--- src/rtl/radar_roi_pkg.sv ---
// Shared types and width helpers for the radar ROI streamer slice.
package radar_roi_pkg;

  typedef enum logic [1:0] {
    IDLE  = 2'd0,
    ISSUE = 2'd1,
    DRAIN = 2'd2
  } state_e;

  // Each FIFO entry carries the start/end framing flags next to the pixel.
  localparam int unsigned TAG_W = 2;

  function automatic int unsigned entry_w(input int unsigned data_w, input int unsigned ch_w);
    return data_w + ch_w + TAG_W;
  endfunction

endpackage

--- src/rtl/radar_roi_if.sv ---
// Pixel output stream: valid/ready handshake with channel tag and framing.
interface radar_roi_if #(
  parameter int DATA_W = 16,
  parameter int CH_W   = 2
);
  logic [DATA_W-1:0] pixel_out;
  logic [CH_W-1:0]   chan_out;
  logic              pixel_valid;
  logic              pixel_ready;
  logic              data_start;
  logic              data_end;

  modport master (
    output pixel_out, chan_out, pixel_valid, data_start, data_end,
    input  pixel_ready
  );

  modport slave (
    input  pixel_out, chan_out, pixel_valid, data_start, data_end,
    output pixel_ready
  );
endinterface

--- src/rtl/radar_roi_fifo.sv ---
// Two-entry FIFO holding read data plus tags between the frame buffer and the stream.
module radar_roi_fifo #(
  parameter int W = 20
) (
  input  logic         clk,
  input  logic         rst_n,
  input  logic         push,
  input  logic [W-1:0] wdata,
  input  logic         pop,
  output logic [W-1:0] rdata,
  output logic [1:0]   count
);
  logic [W-1:0] mem [2];
  logic         wr_ptr;
  logic         rd_ptr;

  always_ff @(posedge clk) begin
    if (!rst_n) begin
      mem[0] <= '0;
      mem[1] <= '0;
      wr_ptr <= 1'b0;
      rd_ptr <= 1'b0;
      count  <= '0;
    end else begin
      if (push) begin
        mem[wr_ptr] <= wdata;
        wr_ptr      <= ~wr_ptr;
      end
      if (pop) rd_ptr <= ~rd_ptr;
      count <= count + {1'b0, push} - {1'b0, pop};
    end
  end

  assign rdata = mem[rd_ptr];
endmodule

--- src/rtl/radar_roi_streamer.sv ---
// Streams a rectangular window of one or more frame-buffer channels with
// start/end framing and downstream backpressure.
module radar_roi_streamer
  import radar_roi_pkg::*;
#(
  parameter int ROWS     = 64,
  parameter int COLS     = 64,
  parameter int CHANNELS = 4,
  parameter int DATA_W   = 16,
  localparam int ROW_W   = $clog2(ROWS),
  localparam int COL_W   = $clog2(COLS),
  localparam int CH_W    = $clog2(CHANNELS),
  localparam int ADDR_W  = CH_W + ROW_W + COL_W
) (
  input  logic                clk,
  input  logic                rst_n,
  input  logic                start,
  input  logic [ROW_W-1:0]    row_idx1,
  input  logic [ROW_W-1:0]    row_idx2,
  input  logic [COL_W-1:0]    col_idx1,
  input  logic [COL_W-1:0]    col_idx2,
  input  logic [CHANNELS-1:0] channel_mask,
  output logic                busy,
  output logic                err,
  output logic                mem_rd_en,
  output logic [ADDR_W-1:0]   mem_addr,
  input  logic [DATA_W-1:0]   mem_rdata,
  radar_roi_if.master         pix
);
  localparam int ENTRY_W = entry_w(DATA_W, CH_W);

  state_e              state;
  logic [ROW_W-1:0]    r1_q, r2_q, row_q;
  logic [COL_W-1:0]    c1_q, c2_q, col_q;
  logic [CHANNELS-1:0] mask_q;
  logic [CH_W-1:0]     ch_q, rd_ch;
  logic                first_q, outstanding, rd_first, rd_last, err_q;

  logic                req_ok, issue, pop, last_addr, has_next;
  logic [CH_W-1:0]     first_set, next_set;
  logic [1:0]          fifo_count;
  logic [ENTRY_W-1:0]  fifo_in, fifo_head;

  assign req_ok = (row_idx1 <= row_idx2) && (col_idx1 <= col_idx2) &&
                  (int'(row_idx2) < ROWS) && (int'(col_idx2) < COLS) &&
                  (|channel_mask);

  // Descending scan so the final hit is the lowest qualifying channel.
  always_comb begin
    first_set = '0;
    next_set  = '0;
    has_next  = 1'b0;
    for (int unsigned i = CHANNELS; i > 0; i--) begin
      if (channel_mask[i-1]) first_set = CH_W'(i-1);
      if (mask_q[i-1] && (CH_W'(i-1) > ch_q)) begin
        next_set = CH_W'(i-1);
        has_next = 1'b1;
      end
    end
  end

  assign pop       = pix.pixel_valid & pix.pixel_ready;
  // Credit: FIFO occupancy plus in-flight read, net of this cycle's pop, must leave room.
  assign issue     = (state == ISSUE) &&
                     (({1'b0, fifo_count} + {2'b0, outstanding}) < (3'd2 + {2'b0, pop}));
  assign last_addr = !has_next && (row_q == r2_q) && (col_q == c2_q);

  always_ff @(posedge clk) begin
    if (!rst_n) begin
      state       <= IDLE;
      r1_q        <= '0;
      r2_q        <= '0;
      row_q       <= '0;
      c1_q        <= '0;
      c2_q        <= '0;
      col_q       <= '0;
      mask_q      <= '0;
      ch_q        <= '0;
      first_q     <= 1'b0;
      outstanding <= 1'b0;
      rd_ch       <= '0;
      rd_first    <= 1'b0;
      rd_last     <= 1'b0;
      err_q       <= 1'b0;
    end else begin
      err_q       <= (state == IDLE) && start && !req_ok;
      outstanding <= issue;
      rd_ch       <= ch_q;
      rd_first    <= first_q;
      rd_last     <= last_addr;
      case (state)
        IDLE: begin
          if (start && req_ok) begin
            r1_q    <= row_idx1;
            r2_q    <= row_idx2;
            c1_q    <= col_idx1;
            c2_q    <= col_idx2;
            mask_q  <= channel_mask;
            row_q   <= row_idx1;
            col_q   <= col_idx1;
            ch_q    <= first_set;
            first_q <= 1'b1;
            state   <= ISSUE;
          end
        end
        ISSUE: begin
          if (issue) begin
            first_q <= 1'b0;
            if (col_q != c2_q) begin
              col_q <= col_q + COL_W'(1);
            end else begin
              col_q <= c1_q;
              if (row_q != r2_q) begin
                row_q <= row_q + ROW_W'(1);
              end else begin
                row_q <= r1_q;
                ch_q  <= next_set;
              end
            end
            if (last_addr) state <= DRAIN;
          end
        end
        DRAIN: begin
          if (pop && pix.data_end) state <= IDLE;
        end
        default: state <= IDLE;
      endcase
    end
  end

  assign fifo_in = {rd_first, rd_last, rd_ch, mem_rdata};

  radar_roi_fifo #(.W(ENTRY_W)) u_fifo (
    .clk   (clk),
    .rst_n (rst_n),
    .push  (outstanding),
    .wdata (fifo_in),
    .pop   (pop),
    .rdata (fifo_head),
    .count (fifo_count)
  );

  assign busy            = (state != IDLE);
  assign err             = err_q;
  assign mem_rd_en       = issue;
  assign mem_addr        = {ch_q, row_q, col_q};
  assign pix.pixel_valid = (fifo_count != 2'd0);
  assign pix.pixel_out   = fifo_head[DATA_W-1:0];
  assign pix.chan_out    = fifo_head[DATA_W +: CH_W];
  assign pix.data_end    = fifo_head[DATA_W+CH_W];
  assign pix.data_start  = fifo_head[DATA_W+CH_W+1];
endmodule
--- src/flat_wrapper.sv ---
// flat-port wrapper written by rule: the top's interface ports become plain ports
module radar_roi_streamer_flat import radar_roi_pkg::*;
#(
  parameter int ROWS     = 64,
  parameter int COLS     = 64,
  parameter int CHANNELS = 4,
  parameter int DATA_W   = 16,
  localparam int ROW_W   = $clog2(ROWS),
  localparam int COL_W   = $clog2(COLS),
  localparam int CH_W    = $clog2(CHANNELS),
  localparam int ADDR_W  = CH_W + ROW_W + COL_W
)
  (clk, rst_n, start, row_idx1, row_idx2, col_idx1, col_idx2, channel_mask, busy, err, mem_rd_en, mem_addr, mem_rdata, pix_pixel_out, pix_chan_out, pix_pixel_valid, pix_data_start, pix_data_end, pix_pixel_ready);
  radar_roi_if #(.DATA_W(DATA_W)) pix_i ();
  input  logic clk;
  input  logic rst_n;
  input  logic start;
  input  logic [ROW_W-1:0] row_idx1;
  input  logic [ROW_W-1:0] row_idx2;
  input  logic [COL_W-1:0] col_idx1;
  input  logic [COL_W-1:0] col_idx2;
  input  logic [CHANNELS-1:0] channel_mask;
  output logic busy;
  output logic err;
  output logic mem_rd_en;
  output logic [ADDR_W-1:0] mem_addr;
  input  logic [DATA_W-1:0] mem_rdata;
  output wire logic [$bits(pix_i.pixel_out)-1:0] pix_pixel_out;
  output wire logic [$bits(pix_i.chan_out)-1:0] pix_chan_out;
  output wire logic [$bits(pix_i.pixel_valid)-1:0] pix_pixel_valid;
  output wire logic [$bits(pix_i.data_start)-1:0] pix_data_start;
  output wire logic [$bits(pix_i.data_end)-1:0] pix_data_end;
  input wire logic [$bits(pix_i.pixel_ready)-1:0] pix_pixel_ready;
  assign pix_pixel_out = pix_i.pixel_out;
  assign pix_chan_out = pix_i.chan_out;
  assign pix_pixel_valid = pix_i.pixel_valid;
  assign pix_data_start = pix_i.data_start;
  assign pix_data_end = pix_i.data_end;
  assign pix_i.pixel_ready = pix_pixel_ready;
  radar_roi_streamer #(.ROWS(ROWS), .COLS(COLS), .CHANNELS(CHANNELS), .DATA_W(DATA_W)) u_core (.clk(clk), .rst_n(rst_n), .start(start), .row_idx1(row_idx1), .row_idx2(row_idx2), .col_idx1(col_idx1), .col_idx2(col_idx2), .channel_mask(channel_mask), .busy(busy), .err(err), .mem_rd_en(mem_rd_en), .mem_addr(mem_addr), .mem_rdata(mem_rdata), .pix(pix_i));
endmodule
--- config.mk ---
export PLATFORM = asap7
export DESIGN_NAME = radar_roi_streamer_flat
export DESIGN_NICKNAME = d
export VERILOG_FILES = /design/src/rtl/radar_roi_pkg.sv /design/src/rtl/radar_roi_if.sv /design/src/rtl/radar_roi_fifo.sv /design/src/rtl/radar_roi_streamer.sv /design/src/flat_wrapper.sv
export SDC_FILE = /design/constraint.sdc
export NUM_CORES = 1
export LEC_CHECK = 0
export CORE_UTILIZATION = 25
export CORNER = BC
export CTS_CLUSTER_DIAMETER = 40
export CTS_CLUSTER_SIZE = 12
export DETAILED_ROUTE_END_ITERATION = 8
export DONT_BUFFER_PORTS = 1
export PLACE_DENSITY_LB_ADDON = 0.2
export RECOVER_POWER = 50
export SLEW_MARGIN = 20
export SYNTH_ARGS = -nofsm -noshare
export SYNTH_HDL_FRONTEND = slang
export SYNTH_SLANG_ARGS = --single-unit
export TNS_END_PERCENT = 1
--- constraint.sdc ---
# times in ps, capacitances in fF
create_clock -name clk -period 207 [get_ports clk]
set_clock_uncertainty 15 [all_clocks]
set_input_delay 20.7 -clock clk [delete_from_list [all_inputs] [get_ports clk]]
set_output_delay 20.7 -clock clk [all_outputs]
set_load 2 [all_outputs]
==> impl_metrics.yaml, run 1 <==
outcome:
  status: "complete, but fails checks"
  violations: "setup timing"
place:
  dp_hpwl_mm: 1.195
  place_congestion: 0.5301
  io_buffers: 0
routing:
  drt_iter0_drc: 82
  vias_per_cell: 6.224
  wl_per_cell_um: 1.873
  drtAntennaViolNets: 0
  drt_wl_total_mm: 1.719
  via_count: 5714
  dr.pass1.iters: 4
  drc_errors: 0
critical_path:
  critPathLaunch: "u_core.row_q[0]"
  cpPeakStageDelay_ps: 51
  path_max_fanout: 4
  r2r_setup_slack_ps: -15
  worstSetupEndpointType: "flop"
  critPathSlowestCell: "DFFHQNx2"
  path_class: "reg2reg"
  cp_cell_sequence: "OR3x1 > OR3x1 > XNOR2x2 > NAND2x1 > OA211x2 > OR4x1 > AOI21x1"
  crit_top_cell: "OR3x1"
  worst_ep_arrival_time_ps: 247
  crit_required_ps: 232
  cp_num_buf_inv: 0
  start_kind: "flop"
  critical_path.top_delay_family: "simple AND/OR/NAND/NOR gates"
  rr_startpoint: "u_core.row_q[0]"
synthesis:
  synthArstFlopShare_pct: 0
  syn_nets: 582
  synth_comb_area_leader: "compound AO/OA/AOI/OAI gates"
  synthXorXnorAreaFrac_pct: 6.006
  synth_top_area_cell: "DFFHQNx1"
  yosysTopAreaCellShare_pct: 39.62
  ys_seq_elements: 95
  synth_cells: 534
  synthesis.area_um2: 69.91
  synthAdderAreaFrac_pct: 0.1877
  ys.flop_type: "DFFHQNx1"
  yosysSeqAreaShare_pct: 39.62
  synth_compound_area_share_pct: 29.47
  ys_top_cells_by_area: "DFFHQNx1, NAND2x1, AO22x1"
  yosysWarnings: 1
  synthSimpleGateAreaFrac_pct: 15.33
  synth_area_per_cell_um2: 0.1309
  synth_cell_type_count: 35
clocking:
  clock_path_buffers: 2
  clock-sinks: 95
  clk_pin_slew_ps: 24
  tritoncts: "built"
  clk_latency_ps: 52
  htreeDepth: 3
  cts_made_buffers: 9
  cts_root_buf: "BUFx4"
sta:
  setup_viol: 23
  final.setup.worst_slack_ps: -14.74
  drv_slew: 0
  rsz0062_at_grt: "true"
  final.period_utilization_pct: 107.1
  hold_violations: 0
  fmax_mhz: 4510
  tightest_slew_ps: 137.6
  fin_crit_ps: 221.7
  slew_headroom_pct: 57.00
cells_and_area:
  drive_above_1_share_pct: 53.89
  multiInputGateArea_um2: 36.04
  area_growth_pct: 36.56
  fillerInstances: 1270
  fin_util_pct: 34.74
  final_cell_mix: "BUFx2, DFFHQNx1, INVx1"
  fin_nets: 839
  final_common_cell: "BUFx2"
  regArea_um2: 27.72
  diodes: 0
min_path:
  hold_path.class: "in2reg"
  hp-start: "rst_n"
die:
  die_area_um2: 350.5
  floorplan.initialDensity_pct: 25.44
  io_pins: 86
  fp.dieH_um: 18.72
  rows: 61
  die_x_um: 18.72
  core_area_um2: 274.8
power:
  powerDensity_mw_per_mm2: 20250
  p_total_mw: 1.934
  ir_worst_vdd_mv: 8.011
  power.leakage_nw: 63.25
global_routing:
  grt_usage_pct: 5.815
  grt_max_degree: 49
  grt_remaining_overflow: 0
  grt_pass1_vias: 5182
  grt_pass1_wl_mm: 2.594
job:
  cap_violations: 0
-- cells in the mapped netlist, types with 3 or more instances --
cell type  count
DFFHQNx1      95
INVx1         85
NAND2x1       62
OA211x2       46
AO22x1        41
AO21x1        32
OA21x2        30
BUFx2         23
AND2x2        18
XNOR2x2       18
AOI21x1       11
AND3x1         7
NOR2x1         7
OR4x1          7
AND4x1         6
OR3x1          6
XOR2x2         6
BUFx3          4
AO221x1        3
AO32x1         3
-- path summary, 6_finish.rpt --
check | endpoint | depth (start not counted)
setup reg to reg | u_core.row_q[5] | 7
hold / removal | u_core.u_fifo.mem[1][19] | 2
setup / recovery | u_core.row_q[5] | 7
hold reg to reg | u_core.rd_first | 1
-- flip-flops by register name (all words and copies together), names as in the netlist, named ones only --
| name | cells |
|---|---|
| u_core.c1_q | 6 |
| u_core.rd_last | 1 |
| u_core.col_q | 6 |
| u_core.rd_first | 1 |
| u_core.err | 1 |
| u_core.r1_q | 6 |
| u_core.mask_q | 3 |
| u_core.u_fifo.count | 2 |
| u_core.r2_q | 6 |
| u_core.rd_ch | 2 |
| u_core.first_q | 1 |
| u_core.c2_q | 6 |
| u_core.state | 2 |
| u_core.u_fifo.rd_ptr | 1 |
| u_core.ch_q | 2 |
| u_core.u_fifo.wr_ptr | 1 |
| u_core.outstanding | 1 |
| u_core.row_q | 6 |
| u_core.u_fifo.mem | 40 |
-- report_power, final --
| group | internal (mW) | total, mW | leakage, nW | switching [mW] |
|---|---|---|---|---|
| clock | 0.287 | 0.573 | 2.28 | 0.285 |
| sequential | 0.750 | 0.779 | 15.6 | 0.0294 |
| combinational | 0.324 | 0.582 | 45.3 | 0.258 |
| total | 1.36 | 1.93 | 63.3 | 0.572 |
-- logic make-up after synthesis --
logic type	Yosys count
AOI/OAI and AO/OA	178
adders and majority gates	1
xor gates and xnor gates	26
DFF	95
buffers and inverters	116
and+or+nand+nor	118
-- per-layer routing --
layer / part of all wire [%] / up-vias / wire [um] / track usage (%)
M6: 0 / 0 / 0 / 0
M7: 0 / - / 0 / 0
M2: 41 / 3093 / 707 / 13.08
M4: 8.6 / 38 / 147 / 2.573
M3: 48 / 248 / 825 / 11.48
M1: - / 2335 / - / -
M5: 2.2 / 0 / 38 / 1.280
-- metrics by stage --
step	hold WS [ps]	setup TNS, ps	cell area [um^2]	setup slack [ps]	std cells
detailed placement	8.613	-540.9	76.89	-15.54	690
floorplan	8.301	-378.5	70.19	-11.92	534
global route	0.1687	-318.0	95.47	-19.15	918
CTS	-29.44	-82.28	90.83	-14.79	851
finish	1.462	-119.8	95.47	-14.74	918
global placement	8.598	-462.8	76.89	-15.93	690
-- layout make-up --
type | instances | share of cell area (%)
multi-input combinational | 323 | 37.75
timing repair buffer | 277 | 22.48
clock buffer | 12 | 2.123
sequential | 95 | 29.03
tap | 122 | 3.726
clock inverter | 4 | 0.9774
inverter | 85 | 3.910
-- timing repair --
item	4_1_cts	5_1_grt
gates resized for setup	11	1
pin swaps	7	9
gates cloned	0	0
setup endpoints to repair	32	32
setup buffers	2	0
hold buffers	143	67
hold endpoints to repair	95	46
(Power assumes the default switching activity.)
==> inputs of run 2 (changes only) <==
Settings changed: ABC_AREA from default to 1, PLACE_DENSITY_LB_ADDON 0.2 to default.
==> run 2 against run 1 <==
Against the previous run:
- the run still ends with setup timing unresolved
- non-clock buffer count down 5
- fmax up 0.76%
- core utilization down 0.53 points
- critical path type unchanged
==> impl_metrics.yaml, run 2 <==
routing:
  wl_m2_um: 660
  drt_wl_total_mm: 1.642
  dr_wl_m3_um: 801
  via_count: 5639
  drc_errors: 0
  drtAntennaViolNets: 0
  drt_iter0_drc: 73
  dr.pass1.iters: 3
  vias_per_cell: 5.831
  wl_m4_um: 143
  wl_per_cell_um: 1.698
die:
  fp.dieH_um: 19.23
  floorplan.initialDensity_pct: 25.41
  io_pins: 86
  die_x_um: 19.23
  core_area_um2: 292.1
  rows: 63
  die_area_um2: 369.8
global_routing:
  grt_max_degree: 39
  grt_pass1_wl_mm: 2.595
  grt_remaining_overflow: 0
  grt_pass1_vias: 5354
  grt_usage_pct: 5.502
synthesis:
  synth_top_area_cell: "DFFHQNx1"
  ys_seq_elements: 95
  synth_area_per_cell_um2: 0.1275
  yosysMostFrequentCell: "DFFHQNx1"
  netlist_top_cells_count: "DFFHQNx1, INVx1, NOR2x1, AOI21x1, AO22x1"
  syn_nets: 630
  synth_cells: 582
  synth_cell_type_count: 32
  ys.flop_type: "DFFHQNx1"
  yosysTopAreaCellShare_pct: 37.33
  yosysWarnings: 1
  synthesis.area_um2: 74.21
  yosysSeqAreaShare_pct: 37.33
  ys_top_cells_by_area: "DFFHQNx1, NOR2x1, AOI21x1"
  synthArstFlopShare_pct: 0
clocking:
  cts_root_buf: "BUFx4"
  cts_made_buffers: 9
  htreeDepth: 3
  tritoncts: "built"
  clk_pin_slew_ps: 23
  clock-sinks: 95
  clk_latency_ps: 52
  clock_path_buffers: 2
cells_and_area:
  final_cell_mix: "BUFx2, DFFHQNx1, INVx1"
  drive_above_1_share_pct: 45.30
  area_growth_pct: 34.64
  final_common_cell: "BUFx2"
  fin_nets: 884
  largest_register_ffs: 40
  fillerInstances: 1408
  diodes: 0
  regMostFlops: "u_core.u_fifo.mem"
power:
  ir_worst_vdd_mv: 6.331
  powerDensity_mw_per_mm2: 30940
  power.leakage_nw: 62.58
  p_total_mw: 3.092
sta:
  slew_headroom_pct: 73.83
  drv_slew: 0
  rsz0062_at_grt: "true"
  fmax_mhz: 4544
  final.setup.worst_slack_ps: -13.06
  fin_crit_ps: 220.1
  hold_violations: 0
  tightest_slew_ps: 83.74
  setup_viol: 24
  final.period_utilization_pct: 106.3
critical_path:
  cpPeakStageDelay_ps: 49
  critPathSlowestCell: "DFFHQNx2"
  cp_cell_sequence: "NAND2x2 > NAND2x2 > NAND2x1 > AOI21x1 > OAI21x1 > AND2x2 > NAND2x1 > BUFx6f > AO21x1 > NOR2x1"
  path_class: "reg2reg"
  worstSetupEndpointType: "flop"
  start_kind: "flop"
  worst_ep_arrival_time_ps: 248
  path_max_fanout: 12
  crit_required_ps: 235
outcome:
  violations: "setup timing"
  status: "complete, but fails checks"
job:
  cap_violations: 0
place:
  dp_hpwl_mm: 1.149
  io_buffers: 0
  place_congestion: 0.5307
  place_ws_ps: -6.968
min_path:
  hold_path.class: "in2reg"
-- run 2: changes by cell type in the layout (fill, tap and decap cells not counted), moves of 13 or more --
cell,previous run,this run
NOR2x1,7,65
OA211x2,46,0
AOI21x1,11,50
NAND2x1,59,29
BUFx2,226,201
OAI21x1,2,20
BUFx3,44,59
XNOR2x2,18,5
-- run 2: worst max-delay path, delay by kind of cell (launching register included) --
kind            cells  cell delay, ps
buf+inv             1              19
simple gates        6              77
compound gates      3              48
flops               1              49
-- run 2: final timing paths --
kind / endpoint / cells past startpoint / slack (ps) / from
worst min register to register: u_core.rd_first / 1 / 22 / u_core.first_q
worst max register to register: u_core.col_q[0] / 10 / -13 / u_core.u_fifo.count[0]
worst max-delay path: u_core.col_q[0] / 10 / -13 / u_core.u_fifo.count[0]
worst min-delay path: u_core.col_q[5] / 5 / 1 / rst_n
-- run 2: final cells by class --
| type | instances | area (um^2) | share of cell area (%) |
|---|---|---|---|
| Multi-Input combinational cell | 361 | 40.08 | 40.11 |
| Sequential cell | 95 | 27.75 | 27.77 |
| Timing Repair Buffer | 272 | 21.51 | 21.52 |
| Inverter | 97 | 4.403 | 4.407 |
| Tap cell | 126 | 3.674 | 3.677 |
| Clock inverter | 7 | 1.589 | 1.591 |
| Clock buffer | 9 | 0.9185 | 0.9193 |
-- run 2: logic make-up (layout without fill, tap and decap cells) --
logic type | count (synthesis) | after routing | synth area share [%]
AO/OA/AOI/OAI | 199 | 199 | 30.35
XOR/XNOR | 24 | 24 | 5.206
buffers and inverters | 126 | 385 | 9.077
flip-flops | 95 | 95 | 37.33
AND/OR/NAND/NOR | 138 | 138 | 18.04
-- run 2: through the flow --
step	std cells	cell area [um^2]	hold WS, ps	utilization (%)	setup TNS (ps)
after global placement	748	82.13	8.017	28.12	-78.26
after detailed placement	748	82.13	7.835	28.12	-95.07
after global routing	967	99.92	0.1610	34.21	-427.3
after floorplan	582	74.40	10.08	-	-261.8
after CTS	920	96.39	-23.43	33.00	-182.2
final	967	99.92	1.093	34.21	-173.2
-- run 2: where the power goes --
group,switching (mW),internal [mW]
registers,0.0843,0.904
clock network,0.287,0.136
logic,0.875,0.804
total,1.25,1.84
-- run 2: metal layers --
metal	up-vias	global-route usage, %	part of all wire [%]
M7	-	0	0
M6	0	0	0
M5	2	1.128	2.2
M4	41	2.285	8.7
M3	210	11.16	49
M2	2977	12.17	40
M1	2409	-	-
-- run 2: timing repair --
item,CTS,global route
setup endpoints to repair,34,36
setup buffers,2,0
hold buffers,154,47
pin swaps,13,5
resized for setup,12,3
endpoints found under the hold margin,92,29
==> inputs of run 3 (changes only) <==
Settings changed: CORE_ASPECT_RATIO from default to 0.7.
==> run 3 against run 2 <==
Against the previous run:
- the flow still finishes with violations (setup timing)
- cell count is 0.31% higher
- non-clock buffer count is 23 higher
- power increased by 7.5%
- fmax increased by 1.6%
- routed wire length grew 4.0%
- critical path depth is 4 lower
- sequential share of layout area fell by 0.51 points
- largest power group unchanged
- die area is 0.29% higher
- hold slack lost 0.57 ps
- core utilization increased by 0.46 points
- global-route usage is 0.11 points higher
==> impl_metrics.yaml, run 3 (synthesis results as in run 2) <==
power:
  p_clk_share_pct: 18.2
  p_total_mw: 3.324
  power.leakage_nw: 65.48
  ir_worst_vdd_mv: 8.891
  swShare_pct: 37.93
  p_int_mw: 2.063
  powerDensity_mw_per_mm2: 32650
  seqPwrFrac_pct: 29.9
  p_comb_share_pct: 51.9
  switchingPower_mw: 1.261
sta:
  rsz0062_at_grt: "true"
  fin_setup_tns_ps: -58.43
  hold_violations: 0
  setup_viol: 13
  holdWs_ps: 0.5262
  tightest_slew_ps: 149.9
  fmax_mhz: 4616
  fin_crit_ps: 216.6
  drv_slew: 0
  slew_headroom_pct: 53.15
  final.setup.worst_slack_ps: -9.632
  final.period_utilization_pct: 104.7
routing:
  wl_per_cell_um: 1.760
  drt_wl_total_mm: 1.707
  drtAntennaViolNets: 0
  drc_errors: 0
  vias_per_cell: 5.975
  via_count: 5796
  dr.pass1.iters: 3
  drt_iter0_drc: 84
critical_path:
  start_kind: "flop"
  path_max_fanout: 3
  path_class: "reg2out"
  crit_required_ps: 171
  critPathSlowestCell: "DFFHQNx2"
  cp_num_buf_inv: 1
  critical_path.top_delay_family: "simple AND/OR/NAND/NOR gates"
  cp_cell_sequence: "NAND2x2 > NAND2x2 > NAND2x1 > AOI21x1 > NOR3x1 > BUFx3"
  cpPeakStageDelay_ps: 48
  worstSetupEndpointType: "output pin"
  crit_top_cell: "NAND2x2"
  worst_ep_arrival_time_ps: 181
die:
  die_area_um2: 370.8
  fp.dieH_um: 16.41
  io_pins: 86
  rows: 53
  floorplan.initialDensity_pct: 25.27
  core_area_um2: 293.6
  die_x_um: 22.59
job:
  cap_violations: 0
global_routing:
  grt_pass1_vias: 5234
  grt_pass1_wl_mm: 2.626
  grt_remaining_overflow: 0
  grt_usage_pct: 5.607
  grt_max_degree: 37
cells_and_area:
  drive_above_1_share_pct: 47.57
  finish.instance_area_um2: 101.8
  largest_register_ffs: 40
  final_common_cell: "BUFx2"
  final_cell_mix: "BUFx2, DFFHQNx1, INVx1"
  fin_nets: 907
  regMostFlops: "u_core.u_fifo.mem"
  diodes: 0
  area_growth_pct: 37.15
min_path:
  hold_path.class: "in2reg"
place:
  place_area_um2: 81.63
  place_congestion: 0.5323
  dp_hpwl_mm: 1.192
  io_buffers: 0
outcome:
  violations: "setup timing"
  status: "complete, but fails checks"
clocking:
  clock-sinks: 95
  clk_latency_ps: 52
  clock_path_buffers: 2
  tritoncts: "built"
  cts_root_buf: "BUFx4"
  clk_pin_slew_ps: 23
  cts_made_buffers: 9
  htreeDepth: 3
## run 3: changes by cell type in the layout (fill, tap and decap cells not counted), moves of 2 or more
cell	before	now
BUFx24	0	3
AO21x2	0	9
BUFx6f	10	8
INVx5	2	0
BUFx3	59	69
CKINVDCx5p33	3	1
INVx3	3	1
BUFx4f	2	0
AO21x1	39	30
BUFx2	201	217
INVx1	88	90
## run 3: layout make-up
class	count	area, um^2
sequential	95	27.75
clock buffer	12	2.231
fill	1334	191.9
multi-input combinational	361	40.14
tap	106	3.091
timing repair buffer	295	23.28
clock inverter	4	0.9331
inverter	97	4.359
## run 3: timing repair
action / CTS / global route
endpoints found under the setup margin: 33 / 35
gates resized for setup: 8 / 14
hold buffers: 151 / 64
endpoints found under the hold margin: 92 / 39
setup buffers: 4 / 6
pin swaps: 10 / 5
## run 3: metrics by stage
step | setup slack, ps | utilization (%) | std cells
6_report | -9.632 | 34.66 | 970
3_3_place_gp | -5.864 | 27.80 | 729
2_1_floorplan | -20.23 | - | 582
4_1_cts | -16.24 | 32.83 | 900
3_5_place_dp | -7.756 | 27.80 | 729
5_1_grt | -19.69 | 34.66 | 970
## run 3: path summary, 6_finish.rpt
check / cells past startpoint / end / start / slack, ps
max reg2reg: 11 / u_core.row_q[0] / u_core.u_fifo.count[0] / -6
min: 5 / u_core.state[0] / rst_n / 0.5
min reg2reg: 1 / u_core.rd_first / u_core.first_q / 22
max: 6 / mem_rd_en / u_core.u_fifo.count[1] / -10
## run 3: power groups by stage
stage / registers [mW] / clock network [mW] / logic, mW
floorplan: 1.04 / 0 / 1.18
global placement: 1.02 / 0 / 1.55
detailed placement: 1.02 / 0 / 1.55
CTS: 0.993 / 0.613 / 1.67
global route: 1.00 / 0.634 / 1.81
finish: 0.993 / 0.605 / 1.73
## run 3: layer usage
layer | global-route usage [%] | routed length [um]
M2 | 13.90 | 750
M7 | 0 | 0
M5 | 1.045 | 35
M4 | 2.857 | 186
M3 | 9.752 | 734
M6 | 0 | 0
## run 3: worst register-to-register path: cells and delay by family, from the launching register on
| family | cells | stage delay (ps) |
|---|---|---|
| AND/OR/NAND/NOR | 5 | 67 |
| AO/OA/AOI/OAI | 4 | 45 |
| buffers and inverters | 2 | 26 |
| flip-flops | 1 | 49 |
